$ cat src/rtl/rf_wb_arbiter.sv
// Register-file writeback arbiter: ALU priority, round-robin load/muldiv.
// Optional starvation guard enabled by RF_WB_STARVE_GUARD_EN.
module rf_wb_arbiter #(
  parameter int STARVE_LIMIT = 8
) (
  input  logic        clk,
  input  logic        reset_n,
  input  logic        alu_valid,
  input  logic [4:0]  alu_waddr,
  input  logic [31:0] alu_wdata,
  input  logic        ld_valid,
  output logic        ld_ready,
  input  logic [4:0]  ld_waddr,
  input  logic [31:0] ld_wdata,
  input  logic        md_valid,
  output logic        md_ready,
  input  logic [4:0]  md_waddr,
  input  logic [31:0] md_wdata,
  output logic        rf_we,
  output logic [4:0]  rf_waddr,
  output logic [31:0] rf_wdata,
  output logic [1:0]  grant_src,
  output logic        pipe_stall
);

  localparam logic       PTR_LD  = 1'b0;
  localparam logic       PTR_MD  = 1'b1;
  localparam logic [1:0] SRC_NONE = 2'd0;
  localparam logic [1:0] SRC_ALU  = 2'd1;
  localparam logic [1:0] SRC_LD   = 2'd2;
  localparam logic [1:0] SRC_MD   = 2'd3;

  logic rr_ptr;
  logic ld_sel;
  logic md_sel;
  logic ld_hs;
  logic md_hs;
  logic any_hs;

  // A lone requester wins regardless of the pointer.
  always_comb begin
    ld_sel = ld_valid & (~md_valid | (rr_ptr == PTR_LD));
    md_sel = md_valid & (~ld_valid | (rr_ptr == PTR_MD));
  end

  assign ld_ready = reset_n & ~alu_valid & ld_sel;
  assign md_ready = reset_n & ~alu_valid & md_sel;

  assign ld_hs  = ld_valid & ld_ready;
  assign md_hs  = md_valid & md_ready;
  assign any_hs = ld_hs | md_hs;

  always_ff @(posedge clk or negedge reset_n) begin
    if (!reset_n) begin
      rr_ptr <= PTR_LD;
    end else if (ld_hs) begin
      rr_ptr <= PTR_MD;
    end else if (md_hs) begin
      rr_ptr <= PTR_LD;
    end
  end

  // Address/data hold when nothing is accepted; x0 writes keep we low.
  always_ff @(posedge clk or negedge reset_n) begin
    if (!reset_n) begin
      rf_we     <= 1'b0;
      rf_waddr  <= 5'd0;
      rf_wdata  <= 32'd0;
      grant_src <= SRC_NONE;
    end else if (alu_valid) begin
      rf_we     <= (alu_waddr != 5'd0);
      rf_waddr  <= alu_waddr;
      rf_wdata  <= alu_wdata;
      grant_src <= SRC_ALU;
    end else if (ld_hs) begin
      rf_we     <= (ld_waddr != 5'd0);
      rf_waddr  <= ld_waddr;
      rf_wdata  <= ld_wdata;
      grant_src <= SRC_LD;
    end else if (md_hs) begin
      rf_we     <= (md_waddr != 5'd0);
      rf_waddr  <= md_waddr;
      rf_wdata  <= md_wdata;
      grant_src <= SRC_MD;
    end else begin
      rf_we     <= 1'b0;
      grant_src <= SRC_NONE;
    end
  end

`ifdef RF_WB_STARVE_GUARD_EN
  localparam logic [7:0] LIMIT = 8'(STARVE_LIMIT);

  logic [7:0] starve_cnt;
  logic       stall_q;

  always_ff @(posedge clk or negedge reset_n) begin
    if (!reset_n) begin
      starve_cnt <= 8'd0;
    end else if (any_hs) begin
      starve_cnt <= 8'd0;
    end else if ((ld_valid | md_valid) && (starve_cnt != LIMIT)) begin
      starve_cnt <= starve_cnt + 8'd1;
    end
  end

  // Stall rises the cycle after saturation, falls after a handshake.
  always_ff @(posedge clk or negedge reset_n) begin
    if (!reset_n) begin
      stall_q <= 1'b0;
    end else if (any_hs) begin
      stall_q <= 1'b0;
    end else if (starve_cnt == LIMIT) begin
      stall_q <= 1'b1;
    end
  end

  assign pipe_stall = stall_q;
`else
  assign pipe_stall = 1'b0;
`endif

endmodule

$ cat config.mk
export PLATFORM = asap7
export DESIGN_NAME = rf_wb_arbiter
export DESIGN_NICKNAME = d
export VERILOG_FILES = /design/src/rtl/rf_wb_arbiter.sv
export SDC_FILE = /design/constraint.sdc
export NUM_CORES = 1
export LEC_CHECK = 0
export ABC_AREA = 1
export BUFFER_PORTS_ARGS = -buffer_cell BUFx2_ASAP7_75t_R
export CORE_UTILIZATION = 54
export CORNER = TC
export CTS_BUF_LIST = BUFx16f_ASAP7_75t_R
export DETAILED_ROUTE_END_ITERATION = 7
export PLACE_DENSITY = 0.93
export SYNTH_ARGS = -nofsm -noshare
export SYNTH_HDL_FRONTEND = slang
export SYNTH_SLANG_ARGS = --single-unit
$ cat constraint.sdc
# times in ps, capacitances in fF
create_clock -name clk -period 340 [get_ports clk]
set_input_delay 17 -clock clk [delete_from_list [all_inputs] [get_ports clk]]
set_output_delay 17 -clock clk [all_outputs]
set_load 2 [all_outputs]
$ cat asap7_excerpts/config.mk
# From asap7/config.mk (excerpt)
# The design's config.mk overrides what is set with ?=.
export DONT_USE_CELLS          = *x1p*_ASAP7* *xp*_ASAP7*
export DONT_USE_CELLS          += SDF* ICG*
export IO_PLACER_H             ?= M4
export IO_PLACER_V             ?= M5
export MIN_ROUTING_LAYER       ?= M2
export MIN_CLK_ROUTING_LAYER   ?= M4
export MAX_ROUTING_LAYER       ?= M7
$ cat asap7_excerpts/tech.lef
# From asap7/lef/asap7_tech_1x_201209.lef (excerpt)
LAYER M2
  TYPE ROUTING ;
  DIRECTION HORIZONTAL ;
  WIDTH 0.018 ;
  PITCH 0.045 0.036 ;
END M2
LAYER M3
  TYPE ROUTING ;
  DIRECTION VERTICAL ;
  PITCH 0.036 ;
  WIDTH 0.018 ;
END M3
LAYER M4
  TYPE ROUTING ;
  DIRECTION HORIZONTAL ;
  PITCH 0.048 ;
  WIDTH 0.024 ;
END M4
LAYER M5
  TYPE ROUTING ;
  DIRECTION VERTICAL ;
  PITCH 0.048 ;
  WIDTH 0.024 ;
END M5
LAYER M6
  TYPE ROUTING ;
  DIRECTION HORIZONTAL ;
  PITCH 0.064 ;
  WIDTH 0.032 ;
END M6
LAYER M7
  TYPE ROUTING ;
  DIRECTION VERTICAL ;
  PITCH 0.064 ;
  WIDTH 0.032 ;
  TYPE ROUTING ;
  DIRECTION VERTICAL ;
END M7
# From asap7/lef/asap7sc7p5t_28_R_1x_220121a.lef (excerpt)
SITE asap7sc7p5t
  CLASS CORE ;
  SIZE 0.054 BY 0.270 ;
END asap7sc7p5t
$ cat asap7_excerpts/setRC.tcl
# From asap7/setRC.tcl (excerpt)
# Resistance in kohm and capacitance in fF, per um of wire. Final timing uses extracted values instead.
set_layer_rc -layer M2 -resistance 4.62311E-02 -capacitance 1.84542E-01
set_layer_rc -layer M3 -resistance 3.63251E-02 -capacitance 1.53955E-01
set_layer_rc -layer M4 -resistance 2.03083E-02 -capacitance 1.89434E-01
set_layer_rc -layer M5 -resistance 1.93005E-02 -capacitance 1.71593E-01
set_layer_rc -layer M6 -resistance 1.18619E-02 -capacitance 1.76146E-01
set_layer_rc -layer M7 -resistance 1.25311E-02 -capacitance 1.47030E-01
set_wire_rc -signal -resistance 3.23151E-02 -capacitance 1.73323E-01
set_wire_rc -clock -resistance 5.13971E-02 -capacitance 1.44549E-01
$ cat asap7_excerpts/cells.lib
/* An excerpt, not the whole library; the values are those that the flow read. It holds, for a
   selection of cell families, the type with the most total area after synthesis of run 1. It also
   covers part of the worst setup path after layout of run 1. Delay tables are given for some arcs
   of that path, cut to the rows and columns near its slews and loads. Further tables are examples,
   with their first few index points only. All files have the units and conditions of the first.
   Everything else is left out. */
/* asap7/lib/NLDM/asap7sc7p5t_AO_RVT_TT_nldm_211120.lib.gz */
library (asap7sc7p5t_AO_RVT_TT_nldm_211120) {
  delay_model : table_lookup;
  capacitive_load_unit (1,ff);
  leakage_power_unit : "1pW";
  time_unit : "1ps";
  voltage_unit : "1V";
  input_threshold_pct_fall : 50;
  input_threshold_pct_rise : 50;
  nom_temperature : 25;
  nom_voltage : 0.7;
  output_threshold_pct_fall : 50;
  output_threshold_pct_rise : 50;
  slew_lower_threshold_pct_fall : 10;
  slew_lower_threshold_pct_rise : 10;
  slew_upper_threshold_pct_fall : 90;
  slew_upper_threshold_pct_rise : 90;
  operating_conditions (PVT_0P7V_25C) {
    process : 1;
    temperature : 25;
    voltage : 0.7;
  }
  cell (AOI21x1_ASAP7_75t_R) {
    area : 0.11664;
    leakage_power () {
      value : 126.959;
    }
    pin (Y) {
      direction : output;
      function : "(!A1 * !B) + (!A2 * !B)";
    }
    pin (A1) {
      direction : input;
      capacitance : 1.11252;
      rise_capacitance : 1.09883;
      fall_capacitance : 1.11252;
    }
    pin (A2) {
      direction : input;
      capacitance : 0.963289;
      rise_capacitance : 0.963289;
      fall_capacitance : 0.962465;
    }
    pin (B) {
      direction : input;
      capacitance : 1.13437;
      rise_capacitance : 1.13437;
      fall_capacitance : 1.1324;
    }
  }
}
/* asap7/lib/NLDM/asap7sc7p5t_INVBUF_RVT_TT_nldm_220122.lib.gz */
library (asap7sc7p5t_INVBUF_RVT_TT_nldm_211120) {
  lu_table_template (delay_template_7x7_x1) {
    variable_1 : input_net_transition;
    variable_2 : total_output_net_capacitance;
  }
  cell (BUFx2_ASAP7_75t_R) {
    area : 0.0729;
    pin (Y) {
      direction : output;
      function : "A";
      timing () {
        related_pin : "A";
        timing_sense : positive_unate;
        timing_type : combinational;
        cell_fall (delay_template_7x7_x1) {
          index_1 ("80, 160");
          index_2 ("1.44, 2.88");
          values ( \
            "39.1506, 42.5447", \
            "51.4428, 55.2048" \
          );
        }
      }
    }
    pin (A) {
      direction : input;
      capacitance : 0.534279;
      rise_capacitance : 0.534279;
      fall_capacitance : 0.53423;
    }
  }
}
/* asap7/lib/NLDM/asap7sc7p5t_OA_RVT_TT_nldm_211120.lib.gz */
library (asap7sc7p5t_OA_RVT_TT_nldm_211120) {
  cell (OAI21x1_ASAP7_75t_R) {
    area : 0.11664;
    leakage_power () {
      value : 140.085;
    }
    pin (Y) {
      direction : output;
      function : "(!A1 * !A2) + (!B)";
    }
    pin (A1) {
      direction : input;
      capacitance : 1.1124;
      rise_capacitance : 1.1124;
      fall_capacitance : 1.09705;
    }
    pin (A2) {
      direction : input;
      capacitance : 0.952497;
      rise_capacitance : 0.952497;
      fall_capacitance : 0.952422;
    }
    pin (B) {
      direction : input;
      capacitance : 1.25069;
      rise_capacitance : 1.24855;
      fall_capacitance : 1.25069;
    }
  }
}
/* asap7/lib/NLDM/asap7sc7p5t_SEQ_RVT_TT_nldm_220123.lib */
library (asap7sc7p5t_SEQ_RVT_TT_nldm_220123) {
  lu_table_template (delay_template_7x7) {
    variable_1 : input_net_transition;
    variable_2 : total_output_net_capacitance;
  }
  power_lut_template (passive_power_template_7x1) {
    variable_1 : input_transition_time;
  }
  cell (DFFASRHQNx1_ASAP7_75t_R) {
    area : 0.37908;
    leakage_power () {
      value : 288.555;
    }
    pin (QN) {
      direction : output;
      function : "IQN";
      timing () {
        related_pin : "CLK";
        timing_sense : non_unate;
        timing_type : rising_edge;
        cell_fall (delay_template_7x7) {
          index_1 ("10, 20, 40");
          index_2 ("2.88, 5.76");
          values ( \
            "68.9454, 82.3745", \
            "72.3062, 85.7377", \
            "77.9739, 91.4094" \
          );
        }
      }
    }
    pin (CLK) {
      direction : input;
      capacitance : 0.462899;
      rise_capacitance : 0.462899;
      fall_capacitance : 0.461096;
      internal_power () {
        when : "(!D * !RESETN * !SETN * !QN)";
        rise_power (passive_power_template_7x1) {
          index_1 ("5, 10, 20");
          values ( \
            "0.267014, 0.264108, 0.259228" \
          );
        }
      }
    }
    pin (D) {
      direction : input;
      capacitance : 0.561679;
      rise_capacitance : 0.561679;
      fall_capacitance : 0.558755;
    }
    pin (RESETN) {
      direction : input;
      capacitance : 0.73979;
      rise_capacitance : 0.73979;
      fall_capacitance : 0.737324;
    }
    pin (SETN) {
      direction : input;
      capacitance : 1.07945;
      rise_capacitance : 1.07724;
      fall_capacitance : 1.07945;
    }
    ff (IQN,IQNN) {
      clear : "!SETN";
      clocked_on : "CLK";
      next_state : "!D";
      preset : "!RESETN";
    }
  }
}
/* asap7/lib/NLDM/asap7sc7p5t_SIMPLE_RVT_TT_nldm_211120.lib.gz */
library (asap7sc7p5t_SIMPLE_RVT_TT_nldm_211120) {
  lu_table_template (delay_template_7x7_x1) {
    variable_1 : input_net_transition;
    variable_2 : total_output_net_capacitance;
  }
  cell (NOR2x2_ASAP7_75t_R) {
    area : 0.1458;
    pin (Y) {
      direction : output;
      function : "(!A * !B)";
      timing () {
        related_pin : "A";
        timing_sense : negative_unate;
        timing_type : combinational;
        cell_rise (delay_template_7x7_x1) {
          index_1 ("40, 80");
          index_2 ("11.52, 23.04");
          values ( \
            "38.9716, 61.5099", \
            "48.2989, 72.3096" \
          );
        }
        cell_fall (delay_template_7x7_x1) {
          index_1 ("80, 160");
          index_2 ("23.04, 46.08, 92.16");
          values ( \
            "71.1425, 108.77, 183.167", \
            "96.1744, 137.75, 212.391" \
          );
        }
      }
    }
    pin (A) {
      direction : input;
      capacitance : 1.93079;
      rise_capacitance : 1.86264;
      fall_capacitance : 1.93079;
    }
    pin (B) {
      direction : input;
      capacitance : 2.05083;
      rise_capacitance : 2.05083;
      fall_capacitance : 2.04352;
    }
  }
}
**Yosys cells after proc, flatten, opt, wreduce, memory -nomap -nowiden**

Cells that the tools add are included.

- Bits in registers: 41
- Input port bits: 116

- Reductions and logical operators: 5
- Bitwise gates (word level): 13
- Muxes and demuxes: 14

Operators by type and width:

| cell | count |
|---|---|
| 32-bit 2-to-1 mux | 3 |
| 5-bit 2-to-1 mux | 3 |
| 5-bit nonzero test | 3 |
| 1-bit bitwise AND | 7 |
| 2-bit 2-to-1 mux | 3 |
| 1-bit 2-to-1 mux | 5 |
| 1-bit inverter | 4 |
| 3-bit nonzero test | 1 |
| 1-bit bitwise OR | 2 |
| 2-bit nonzero test | 1 |

**Longest topological paths before layout**

Gate-level depths: netlist of run 1.

- Word-level depth: 8
- Mapped depth: 8
- Depth with buffers taken out: 7

**Least setup slack after synthesis of run 1**

No wires, ideal clock.

- Path kind: flip-flop to flip-flop
- Start point: reg rr_ptr
- End point: reg rf_wdata[0]
- Stages on the path, launching flop included: 7
- Setup time: 23.4 ps
- Period minus slack after synthesis: 238.1 ps
- Path buffers: 1
- Data arrival time: 214.8 ps
- Required time: 316.6 ps
- Path slack: 101.9 ps
- Cell sequence: DFFASRHQNx1 -> NOR2x2 -> INVx2 -> BUFx2 -> NAND3x1 -> AOI21x1 -> OAI21x1

- Longest elaborated chain between the ends: 7
- Elaborated cells between the ends (all ways): 12
- Classes of those cells: mux (2); bitwise (9); reduce/logical (1)

RTL lines:

| what | RTL line | source |
|---|---|---|
| from (decl) | 33 | `logic rr_ptr;` |
| from (signal assigned) | 55 | `rr_ptr <= PTR_LD;` |
| from (signal assigned) | 57 | `rr_ptr <= PTR_MD;` |
| from (signal assigned) | 59 | `rr_ptr <= PTR_LD;` |
| 1-bit inverter | 42 | `ld_sel = ld_valid & (~md_valid \| (rr_ptr == PTR_LD));` |
| 1-bit bitwise OR | 42 |  |
| 1-bit bitwise AND | 42 |  |
| 1-bit bitwise AND | 46 | `assign ld_ready = reset_n & ~alu_valid & ld_sel;` |
| 1-bit bitwise AND | 49 | `assign ld_hs = ld_valid & ld_ready;` |
| 32-bit 2-to-1 mux | 75 | `end else if (ld_hs) begin` |
| 32-bit 2-to-1 mux | 70 | `end else if (alu_valid) begin` |
| to (signal assigned) | 73 | `rf_wdata <= alu_wdata;` |
| to (signal assigned) | 78 | `rf_wdata <= ld_wdata;` |
| to (signal assigned) | 83 | `rf_wdata <= md_wdata;` |
| to (decl) | 21 | `output logic [31:0] rf_wdata,` |

Parallel ways exist; a longest one is shown, timed or not.
A chain may end at the register's enable or synchronous reset.

**Worst setup path in the final report of run 1**

- Start point: reg rr_ptr
- End point: out ld_ready

- Longest elaborated chain between the ends: 4

RTL lines:

| what | RTL line | source |
|---|---|---|
| 1-bit inverter | 42 |  |
| 1-bit bitwise OR | 42 |  |
| 1-bit bitwise AND | 42 |  |
| 1-bit bitwise AND | 46 |  |
| to (decl) | 12 | `output logic ld_ready,` |

No other way between the ends.

**The excerpt's cells in the synthesized netlist of run 1**

Instances and area:

| library cell | count | total area (µm²) |
|---|---|---|
| DFFASRHQNx1 | 41 | 15.542 |
| OAI21x1 | 50 | 5.832 |
| AOI21x1 | 39 | 4.549 |
| BUFx2 | 15 | 1.094 |
| NOR2x2 | 4 | 0.583 |
| other types (19) | 270 | 21.987 |
| all cells | 419 | 49.587 |

**Cell delays on the worst setup path of the routed design of run 1**

Loads are pin plus wire capacitance. Wire resistance can move a delay away from a plain table lookup.

- Path kind: flip-flop to output port
- Clock arrival at the launching flip-flop: 39.2 ps

Arc by arc:

| library cell | timing arc | edge in and out | input wire delay (ps) | input transition (ps) | load capacitance (fF) | cell delay (ps) | arrival at the output (ps) |
|---|---|---|---|---|---|---|---|
| DFFASRHQNx1 | CLK -> QN | rise -> fall | 0.0 | 10.7 | 3.62 | 72.6 | 111.8 |
| NOR2x2 | A -> Y | fall -> rise | 0.2 | 44.0 | 17.97 | 51.8 | 163.8 |
| NOR2x2 | A -> Y | rise -> fall | 0.8 | 87.9 | 32.06 | 82.9 | 247.4 |
| BUFx2 | A -> Y | fall -> fall | 5.6 | 136.5 | 2.31 | 49.9 | 303.0 |

- Data arrival time: 303.3 ps
- Required time: 323.0 ps
- Path slack: 19.7 ps

==> out/metrics.csv, run 1 <==
stage,metric,value,unit
sta,min_period,320.3,ps
placed_design,gp_congestion,0.5629,
cts,cts_buffers,5,
yosys,synth_area_leaders,"DFFASRHQNx1, OAI21x1, AOI21x1",
detailed_routing,vias,4107,
worst_setup_path,cp.arrival,303,ps
cells_and_area,final_nets,724,
detailed_routing,wl,1160,um
pwr,power_frac_seq,0.300,
floorplanning,dieWidth,11.58,um
placed_design,dp_slack,38.65,ps
yosys,synth_seq_cells,41,
cts,cts_resized,0,
detailed_routing,ant_nets,0,
worst_setup_path,startpoint,rr_ptr$_DFFE_PN0P_,
cts,cts_setup_buffers,0,
yosys,yosysMostFrequentCell,INVx1,
yosys,yosys_warnings,1,
sta,hold_viol,0,
global_routing,grt_pass1_vias,4282,
worst_setup_path,r2r_cells,5,
worst_setup_path,critPathMaxFanout,28,
detailed_routing,drcViolationCount,0,
yosys,synth_common_cells,"INVx1, OAI21x1, DFFASRHQNx1, AOI21x1, NOR2x1",
worst_setup_path,required,323,ps
yosys,async_flop_share,1.000,
worst_setup_path,slowest_delay,83,ps
pwr,combPwrFrac,0.357,
pwr,p_leak,0.04488,uW
floorplanning,die_h,11.58,um
sta,setup_tns,0,ps
sta,finClkSkew,1.706,ps
worst_setup_path,crit_family,simple AND/OR/NAND/NOR gates,
sta,setup-violations-final,0,
sta,setup_slack,19.72,ps
cts,cts_root_buf,BUFx16f,
global_routing,gr-total-overflow,0,
cts,clock_path_buffers,2,
pwr,internal_power,309.5,uW
worst_setup_path,cp_slowest_cell,NOR2x2,
sta,fmaxAchievable,3122,MHz
placed_design,place_hpwl,941.2,um
detailed_routing,wire_per_inst,1.708,um
worst_setup_path,cp_cell_sequence,"NOR2x2, NOR2x2, BUFx2",
global_routing,track_usage,0.1087,
cells_and_area,area_growth,31.87,%
cts,clk_pin_slew,12,ps
yosys,yosysUniqueCellTypes,24,
yosys,synthCells,419,
detailed_routing,initialDrtViolationCount,76,
sta,rsz0062_at_grt,false,
floorplanning,core,89.81,um2
yosys,ys_seq_area_frac,0.3134,
detailed_routing,viasPerCell,6.049,
run,maxCapViolations,0,
cts,cts.sinks,41,
global_routing,grt_pass1_wl,1907,um
cts,ctsHoldBuffers,0,
sta,tightestPinTransition,163.3,ps
worst_setup_path,critical_path.most_common_cell,NOR2x2,
yosys,netlist_area,49.59,um2
floorplanning,fp-row-count,35,
sta,slew_headroom,0.4896,
min_path,hold_path_class,input port to asynchronous set/reset pin,
status,outcome,"finished, final reports clean",
cells_and_area,n_fill_cell,484,
yosys,synth_top_area_cell,DFFASRHQNx1,
floorplanning,io_pins,159,
floorplanning,initial_utilization,0.5521,
global_routing,grt_max_degree,43,
cts,cts_tree,built,
pwr,ir_worst_vdd,3013,uV
floorplanning,dieArea,134.1,um2
worst_setup_path,cp.depth,3,
cts,clk_latency,39,ps
pwr,p_per_area,7217,mW/mm2
cells_and_area,diodes,0,
detailed_routing,dr.pass1.iters,2,
worst_setup_path,reg2reg_from,rr_ptr$_DFFE_PN0P_,
worst_setup_path,end_kind,output pin,
sta,post-route-period-util,0.9420,
pwr,p_sw_frac,0.3442,
sta,slew_violations,0,
cts,htree_levels,2,
worst_setup_path,crit_buf_inv,1,
pwr,p_sw,162.4,uW
placed_design,io_buffers,157,
worst_setup_path,critPathKind,flop to output pin,
yosys,yosysTopAreaCellShare,0.3134,
yosys,synth-main-ff-cell,DFFASRHQNx1,
cells_and_area,final_util,0.7281,
worst_setup_path,start_kind,flop,
pwr,p_total,471.9,uW
placed_design,postPlaceCellArea,63.61,um2
yosys,synth_area_per_cell,0.1183,um2
pwr,p_clk_frac,0.343,
cells_and_area,drive_above_1_share,0.3744,
cells_and_area,final_area,65.39,um2
[final timing paths]
kind                                            end  slack, ps
max                                        ld_ready         20
min                         rf_wdata[5]$_DFFE_PN0P_         11
max reg2reg                rf_wdata[23]$_DFFE_PN0P_         37
min reg2reg                 rf_wdata[4]$_DFFE_PN0P_         71
max in group asynchronous   rf_wdata[1]$_DFFE_PN0P_        291
min in group clk            rf_wdata[5]$_DFFE_PN0P_         12
[flip-flops by register name, indices dropped and copies added (netlist names)]
name and cells:
grant_src 2, rf_wdata 32, rf_we 1, rr_ptr 1, rf_waddr 5
[cells by family (layout without fill, tap and decap cells)]
| family | count (synthesis) | in the layout | synth area share |
|---|---|---|---|
| simple gates | 149 | 149 | 0.3105 |
| buf+inv | 120 | 270 | 0.1311 |
| other cells | 2 | 42 | 0.001764 |
| flops | 41 | 41 | 0.3134 |
| compound gates | 107 | 107 | 0.2432 |
[area by class of cell]
type / count / area, um2 / area share
Multi-Input combinational cell: 256 / 27.45 / 0.4198
Tie cell: 42 / 1.837 / 0.02809
Clock inverter: 3 / 0.1750 / 0.002676
Inverter: 95 / 4.184 / 0.06399
Timing Repair Buffer: 167 / 12.55 / 0.1920
Sequential cell: 41 / 15.54 / 0.2377
Clock buffer: 5 / 1.604 / 0.02453
Tap cell: 70 / 2.041 / 0.03122
[cell usage in the layout (no fill, tap or decap), drive strengths merged]
| cell type | netlist | layout |
|---|---|---|
| NOR3 | 1 | 1 |
| OA21 | 1 | 1 |
| NAND3 | 13 | 13 |
| TIELO | 1 | 1 |
| AOI21 | 39 | 39 |
| AOI211 | 1 | 1 |
| OR2 | 3 | 3 |
| OAI21 | 50 | 50 |
| NAND2 | 42 | 42 |
| DFFASRHQN | 41 | 41 |
| AND3 | 23 | 23 |
| INV | 95 | 98 |
| AND2 | 25 | 25 |
| TIEHI | 1 | 41 |
| OR3 | 3 | 3 |
| BUF | 25 | 172 |
| AO21 | 16 | 16 |
| NOR2 | 39 | 39 |
[power by group through the flow]
stage | clock network, uW | logic [uW] | registers, uW
CTS | 162 | 169 | 142
detailed placement | 0 | 169 | 144
finish | 162 | 168 | 142
global placement | 0 | 166 | 143
global route | 167 | 177 | 142
floorplan | 0 | 117 | 143
[stage by stage]
stage | cells | hold slack [ps]
floorplan | 459 | -4.163
global placement | 671 | 55.89
detailed placement | 671 | 56.41
CTS | 679 | 11.66
global route | 679 | 14.09
finish | 679 | 11.33
[worst reg2reg max path, stage by stage (launching register included)]
cell,delay (ps)
DFFASRHQNx1,73
NOR2x2,52
NOR2x2,84
NOR2x1,43
OAI21x1,19
NAND2x2,15
[metal layers]
layer | GRT usage | up-vias | wire length, um
M1 | - | 1618 | -
M4 | 0.03121 | 109 | 130
M3 | 0.2231 | 292 | 560
M2 | 0.2158 | 2088 | 357
M5 | 0.06404 | 0 | 112
M7 | 0 | - | 0
M6 | 0 | 0 | 0
No activity file was read; power rests on OpenSTA's default activity.
==> inputs of run 2 (changes only) <==
--- a/config.mk
+++ b/config.mk
@@ -12,6 +12,8 @@
 export CTS_BUF_LIST = BUFx16f_ASAP7_75t_R
 export DETAILED_ROUTE_END_ITERATION = 7
 export PLACE_DENSITY = 0.93
+export SETUP_SLACK_MARGIN = 20.0
+export SLEW_MARGIN = 25
 export SYNTH_ARGS = -nofsm -noshare
 export SYNTH_HDL_FRONTEND = slang
 export SYNTH_SLANG_ARGS = --single-unit
==> run 2 against run 1 <==
Net effect: combinational power barely moved; non-clock buffer count unchanged; count of clock-buffer cells in the layout stayed put; hold slack gained 0.54 ps; die area is the same; register-to-register slack better by 3 ps; sequential power about the same; maximum frequency is 6.7% higher; critical path type is now flop to flop.
==> out/metrics.csv, run 2 (same netlist as run 1, synthesis figures left out) <==
stage,metric,value,unit,change
cells_and_area,final_nets,725,,+0.14%
worst_setup_path,end_kind,flop,,
sta,rsz0062_at_grt,false,,
pwr,p_sw_frac,0.3456,,+0.001423
cells_and_area,max_flop_register,rf_wdata,,
floorplanning,fp-row-count,35,,unchanged
cells_and_area,area.sequential,15.54,um2,unchanged
cts,clock_path_buffers,2,,unchanged
worst_setup_path,r2r-end,rf_waddr[4]$_DFFE_PN0P_,,
cells_and_area,largest_reg_flops,32,,unchanged
worst_setup_path,endpoint,rf_waddr[4]$_DFFE_PN0P_,,
worst_setup_path,slowest_delay,90,ps,+7 ps
floorplanning,dieWidth,11.58,um,unchanged
worst_setup_path,startpoint,rr_ptr$_DFFE_PN0P_,,
sta,setup_tns,0,ps,unchanged
sta,setup_slack,39.83,ps,+20.11 ps
pwr,combPwrFrac,0.357,,about the same
worst_setup_path,reg2reg_from,rr_ptr$_DFFE_PN0P_,,
worst_setup_path,start_kind,flop,,
detailed_routing,wire_per_inst,1.722,um,+0.80%
cts,ctsHoldBuffers,0,,unchanged
cells_and_area,area_growth,32.05,%,
sta,slew_headroom,0.4957,,+0.006058
detailed_routing,viasPerCell,6.054,,about the same
cells_and_area,mostFrequentLayoutCells,"BUFx2, INVx1, OAI21x1, DFFASRHQNx1, TIEHIx1",,
cells_and_area,n_fill_cell,486,,+0.41%
pwr,p_total,473.0,uW,+0.23%
sta,finClkSkew,1.659,ps,-0.04761 ps
sta,slew_violations,0,,unchanged
global_routing,gr-total-overflow,0,,unchanged
pwr,p_clk_frac,0.344,,about the same
global_routing,grt_max_degree,43,,unchanged
sta,tightestPinTransition,161.4,ps,-1.938 ps
detailed_routing,wl,1171,um,+0.95%
placed_design,place_hpwl,941.2,um,unchanged
worst_setup_path,cp_cell_sequence,"NOR2x2, NOR2x1, AOI21x1, NAND2x1, NAND2x2",,
global_routing,track_usage,0.1098,,+0.001099
worst_setup_path,cp.arrival,322,ps,+18 ps
cells_and_area,drive_above_1_share,0.3738,,-0.0006137
placed_design,gp_congestion,0.5629,,unchanged
detailed_routing,initialDrtViolationCount,80,,+5.3%
cts,clk_latency,39,ps,about the same
sta,min_period,300.2,ps,-20.11 ps
detailed_routing,vias,4117,,+0.24%
cts,cts_resized,0,,unchanged
cells_and_area,multi_input_area,27.54,um2,+0.32%
detailed_routing,ant_nets,0,,unchanged
global_routing,grt_pass1_wl,1922,um,+0.79%
worst_setup_path,critPathKind,flop to flop,,
cells_and_area,diodes,0,,unchanged
global_routing,grt_pass1_vias,4312,,+0.70%
pwr,p_leak,0.04494,uW,+0.14%
worst_setup_path,cp_slowest_cell,NOR2x1,,
pwr,p_per_area,7224,mW/mm2,about the same
sta,setup-violations-final,0,,unchanged
cts,htree_levels,2,,unchanged
worst_setup_path,critPathMaxFanout,15,,-46%
placed_design,dp_slack,38.65,ps,unchanged
cts,cts_buffers,5,,unchanged
pwr,internal_power,309.5,uW,about the same
worst_setup_path,required,362,ps,+39 ps
floorplanning,core,89.81,um2,unchanged
floorplanning,io_pins,159,,unchanged
cells_and_area,mostFrequentLayoutCell,BUFx2,,
detailed_routing,drcViolationCount,0,,unchanged
pwr,ir_worst_vdd,2992,uV,-0.67%
worst_setup_path,r2r_cells,5,,unchanged
cts,cts_setup_buffers,0,,unchanged
cells_and_area,top_regs,"rf_wdata x32, rf_waddr x5, grant_src x2",,
floorplanning,dieArea,134.1,um2,unchanged
sta,fmaxAchievable,3331,MHz,+6.7%
cts,cts_tree,built,,
detailed_routing,dr.pass1.iters,3,,+1
run,maxCapViolations,0,,unchanged
min_path,hold_path_class,input port to flop,,
sta,hold_viol,0,,unchanged
min_path,holdPathStages,4,,
sta,post-route-period-util,0.8829,,-0.05913
floorplanning,initial_utilization,0.5521,,unchanged
cts,clk_pin_slew,12,ps,about the same
worst_setup_path,reg2reg_slack,40,ps,+3 ps
cts,cts_root_buf,BUFx16f,,
status,outcome,"finished, final reports clean",,
pwr,p_sw,163.5,uW,+0.64%
pwr,power_frac_seq,0.299,,about the same
cts,cts.sinks,41,,unchanged
floorplanning,die_h,11.58,um,unchanged
placed_design,io_buffers,157,,unchanged
==> run 2: cell count changes in the layout (fill, tap and decap cells not counted), sizes merged <==
cell,change
NOR2,+1
==> run 2: power by group through the flow <==
stage          combinational, uW  clock [uW]  sequential, uW
4_1_cts                      170         162             142
2_1_floorplan                117           0             143
5_1_grt                      178         167             142
3_3_place_gp                 166           0             143
6_report                     169         163             142
3_5_place_dp                 169           0             144
==> run 2: area by class of cell <==
class                      count  area share
multi-input combinational    257      0.4206
sequential                    41      0.2374
timing repair buffer         167      0.1917
inverter                      95     0.06391
tap                           70     0.03117
tie                           42     0.02806
clock buffer                   5     0.02449
clock inverter                 3    0.002672
==> run 2: critical path, delay by kind of cell (launching register included) <==
kind            cells  cell delay (ps)
compound gates      1               31
flops               1               73
simple gates        4              176
==> run 2: worst min-delay path by stage <==
stage,from,end
final,alu_wdata[5],rf_wdata[5]$_DFFE_PN0P_
after global routing,alu_wdata[4],rf_wdata[4]$_DFFE_PN0P_
after CTS,alu_wdata[5],rf_wdata[5]$_DFFE_PN0P_
after detailed placement,alu_wdata[4],rf_wdata[4]$_DFFE_PN0P_
after global placement,alu_wdata[22],rf_wdata[22]$_DFFE_PN0P_
after floorplan,reset_n,grant_src[0]$_DFF_PN0_
==> run 2: per-layer routing <==
layer	routed length, um	share of wire	up-vias	global-route usage
M2	364	0.31	2097	0.2183
M1	-	-	1621	-
M7	0	0	-	0
M5	110	0.094	0	0.06404
M3	567	0.48	290	0.2268
M6	0	0	0	0
M4	129	0.11	109	0.03002
==> run 2: through the flow <==
stage | instances | instance area (um2) | hold WS [ps] | util
floorplan | 459 | 51.34 | -4.163 | -
global placement | 671 | 63.61 | 55.89 | 0.7083
detailed placement | 671 | 63.61 | 56.41 | 0.7083
CTS | 680 | 65.48 | 11.66 | 0.7291
global route | 680 | 65.48 | 14.09 | 0.7291
finish | 680 | 65.48 | 11.87 | 0.7291
==> inputs of run 3 (changes only) <==
--- a/config.mk
+++ b/config.mk
@@ -5,9 +5,9 @@
 export SDC_FILE = /design/constraint.sdc
 export NUM_CORES = 1
 export LEC_CHECK = 0
-export ABC_AREA = 1
+export ABC_AREA = 0
 export BUFFER_PORTS_ARGS = -buffer_cell BUFx2_ASAP7_75t_R
-export CORE_UTILIZATION = 54
+export CORE_UTILIZATION = 52
 export CORNER = TC
 export CTS_BUF_LIST = BUFx16f_ASAP7_75t_R
 export DETAILED_ROUTE_END_ITERATION = 7
==> run 3 against run 2 <==
Net effect: sequential power is essentially flat; via count is 10% lower; die area shrank 11%; clock skew grew 0.43 ps; synthesized cell count decreased by 24%; clock power down 4%; count of clock-buffer cells in the layout is the same; flip-flop and latch count unchanged; critical path type is now flop to output pin.
==> out/metrics.csv, run 3 <==
stage,metric,value,unit,change
sta,hold_viol,0,,unchanged
sta,setup_tns,0,ps,unchanged
cells_and_area,max_flop_register,rf_wdata,,
pwr,p_sw_frac,0.2973,,-0.04834
floorplanning,initial_utilization,0.5396,,-0.01248
worst_setup_path,critPathKind,flop to output pin,,
global_routing,grt_pass1_wl,1744,um,-9.3%
sta,tightestPinTransition,149.5,ps,-11.93 ps
worst_setup_path,slowest_delay,77,ps,-13 ps
cts,clk_pin_slew,10,ps,-2 ps
floorplanning,core,76.52,um2,-15%
yosys,netlist_area,41.29,um2,-17%
sta,rsz0062_at_grt,false,,
yosys,synth_common_cells,"AND3x1, INVx1, DFFASRHQNx1, AO21x1, OA211x2",,
cells_and_area,area_growth,35.27,%,
detailed_routing,ant_nets,0,,unchanged
detailed_routing,m2Wirelength,321,um,-12%
cts,htree_levels,2,,unchanged
floorplanning,dieArea,119.0,um2,-11%
sta,slew_headroom,0.5329,,+0.03729
pwr,p_clk_frac,0.353,,+0.009
global_routing,gr-total-overflow,0,,unchanged
cells_and_area,final_nets,615,,-15%
yosys,synth_top_area_cell,DFFASRHQNx1,,
worst_setup_path,end_kind,output pin,,
detailed_routing,wl_m4,123,um,-4.7%
detailed_routing,vias,3689,,-10%
floorplanning,fp-row-count,32,,-8.6%
cts,cts_root_buf,BUFx16f,,
worst_setup_path,cp_slowest_cell,OA21x2,,
worst_setup_path,critPathMaxFanout,38,,+23
detailed_routing,wl,1076,um,-8.1%
global_routing,grt_max_degree,53,,+23%
detailed_routing,drcViolationCount,0,,unchanged
worst_setup_path,start_kind,flop,,
detailed_routing,wire_per_inst,1.911,um,+11%
yosys,yosysMostFrequentCell,AND3x1,,
yosys,async_flop_share,1.000,,unchanged
pwr,internal_power,310.2,uW,+0.23%
placed_design,place_hpwl,844.3,um,-10%
cts,cts_tree,built,,
pwr,p_leak,0.04005,uW,-11%
pwr,p_sw,131.3,uW,-20%
pwr,combPwrFrac,0.325,,-0.032
cts,cts_setup_buffers,0,,unchanged
sta,fmaxAchievable,3874,MHz,+16%
cts,cts.sinks,41,,unchanged
yosys,ys_seq_area_frac,0.3764,,+0.06298
yosys,yosysUniqueCellTypes,26,,+8.3%
yosys,yosys_warnings,1,,unchanged
sta,post-route-period-util,0.7592,,-0.1237
detailed_routing,viasPerCell,6.552,,+8.2%
cells_and_area,diodes,0,,unchanged
floorplanning,die_h,10.91,um,-5.8%
yosys,synth_seq_cells,41,,unchanged
status,outcome,"finished, final reports clean",,
detailed_routing,route.m3.wl,518,um,-8.6%
global_routing,track_usage,0.1120,,+0.002185
yosys,yosysTopAreaCellShare,0.3764,,+0.06298
cells_and_area,fin_cells,563,,-17%
cells_and_area,mostFrequentLayoutCell,BUFx2,,
cts,ctsHoldBuffers,2,,+2
cells_and_area,final_util,0.7300,,+0.0009340
worst_setup_path,cp_cell_sequence,"OA21x2, AND2x2, BUFx2",,
sta,setup-violations-final,0,,unchanged
worst_setup_path,cp.arrival,241,ps,-81 ps
cts,clock_path_buffers,2,,unchanged
min_path,hold_path_class,input port to asynchronous set/reset pin,,
cells_and_area,mostFrequentLayoutCells,"BUFx2, AND3x1, INVx1, DFFASRHQNx1, TIEHIx1",,
sta,slew_violations,0,,unchanged
placed_design,place_inst,554,,-17%
floorplanning,io_pins,159,,unchanged
run,maxCapViolations,0,,unchanged
cells_and_area,largest_reg_flops,32,,unchanged
worst_setup_path,required,323,ps,-39 ps
pwr,p_per_area,7904,mW/mm2,+9.4%
sta,min_period,258.1,ps,-42.05 ps
cells_and_area,n_fill_cell,399,,-18%
sta,finClkSkew,2.085,ps,+0.4264 ps
detailed_routing,initialDrtViolationCount,112,,+40%
global_routing,grt_pass1_vias,3816,,-12%
cts,cts_buffers,5,,unchanged
floorplanning,dieWidth,10.91,um,-5.8%
placed_design,io_buffers,157,,unchanged
cts,clk_latency,39,ps,about the same
pwr,ir_worst_vdd,4878,uV,+63%
pwr,power_frac_seq,0.322,,+0.023
yosys,synth_area_leaders,"DFFASRHQNx1, AND3x1, AO21x1",,
cells_and_area,top_regs,"rf_wdata x32, rf_waddr x5, grant_src x2",,
yosys,synth_area_per_cell,0.1294,um2,+9.4%
placed_design,gp_congestion,0.5890,,+4.6%
detailed_routing,dr.pass1.iters,4,,+1
yosys,synth-main-ff-cell,DFFASRHQNx1,,
cells_and_area,drive_above_1_share,0.4589,,+0.08515
yosys,synthCells,319,,-24%
cts,cts_resized,0,,unchanged
==> run 3: cell type report <==
cell class                 count  area, um2  area share
clock buffer                   5      1.604     0.02871
sequential                    41      15.54      0.2783
clock inverter                 2     0.1021    0.001827
inverter                      45      2.100     0.03759
timing repair buffer         165      12.17      0.2180
multi-input combinational    199      20.63      0.3694
tie                           42      1.837     0.03289
tap                           64      1.866     0.03341
==> run 3: per-stage QoR <==
step	hold WS [ps]	setup WS (ps)	area, um2	power (uW)
CTS	9.620	81.52	55.86	442.2
finish	10.14	81.88	55.86	441.5
floorplan	-4.163	123.8	43.04	240.1
global route	11.22	75.82	55.86	453.7
global placement	13.81	105.8	54.00	284.1
detailed placement	14.11	101.3	54.00	286.6
==> run 3: logic make-up after synthesis <==
group | after synthesis | synth area share
other cells | 2 | 0.002119
buf+inv | 77 | 0.1218
compound gates | 104 | 0.2927
flops | 41 | 0.3764
simple gates | 95 | 0.2069
==> run 3: per-layer routing <==
| layer | up-vias | share of wire | global-route usage |
|---|---|---|---|
| M5 | 0 | 0.11 | 0.07118 |
| M7 | - | 0 | 0 |
| M3 | 325 | 0.48 | 0.2268 |
| M6 | 0 | 0 | 0 |
| M1 | 1435 | - | - |
| M2 | 1829 | 0.30 | 0.2140 |
| M4 | 100 | 0.11 | 0.03778 |
==> run 3: worst paths after layout <==
| path | start | end | slack, ps | cells past startpoint |
|---|---|---|---|---|
| min in group clk | ld_wdata[22] | rf_wdata[22]$_DFFE_PN0P_ | 17 | 3 |
| min | reset_n | rr_ptr$_DFFE_PN0P_ | 10 | 3 |
| min reg2reg | rr_ptr$_DFFE_PN0P_ | rr_ptr$_DFFE_PN0P_ | 80 | 2 |
| max | rr_ptr$_DFFE_PN0P_ | ld_ready | 82 | 3 |
| max reg2reg | rr_ptr$_DFFE_PN0P_ | rf_wdata[3]$_DFFE_PN0P_ | 98 | 5 |
| max in group asynchronous | reset_n | rf_wdata[31]$_DFFE_PN0P_ | 258 | 3 |
==> run 3: worst max-delay path: cells and delay by family, from the launching register on <==
kind            cells  cell delay, ps
compound gates      1              77
flops               1              57
simple gates        1              43
buf+inv             1              23
==> run 3: power groups by stage <==
| stage | combinational [uW] | sequential (uW) | clock [uW] |
|---|---|---|---|
| floorplan | 96.8 | 143 | 0 |
| global placement | 140 | 144 | 0 |
| detailed placement | 143 | 144 | 0 |
| CTS | 143 | 142 | 157 |
| global route | 151 | 143 | 160 |
| finish | 143 | 142 | 156 |
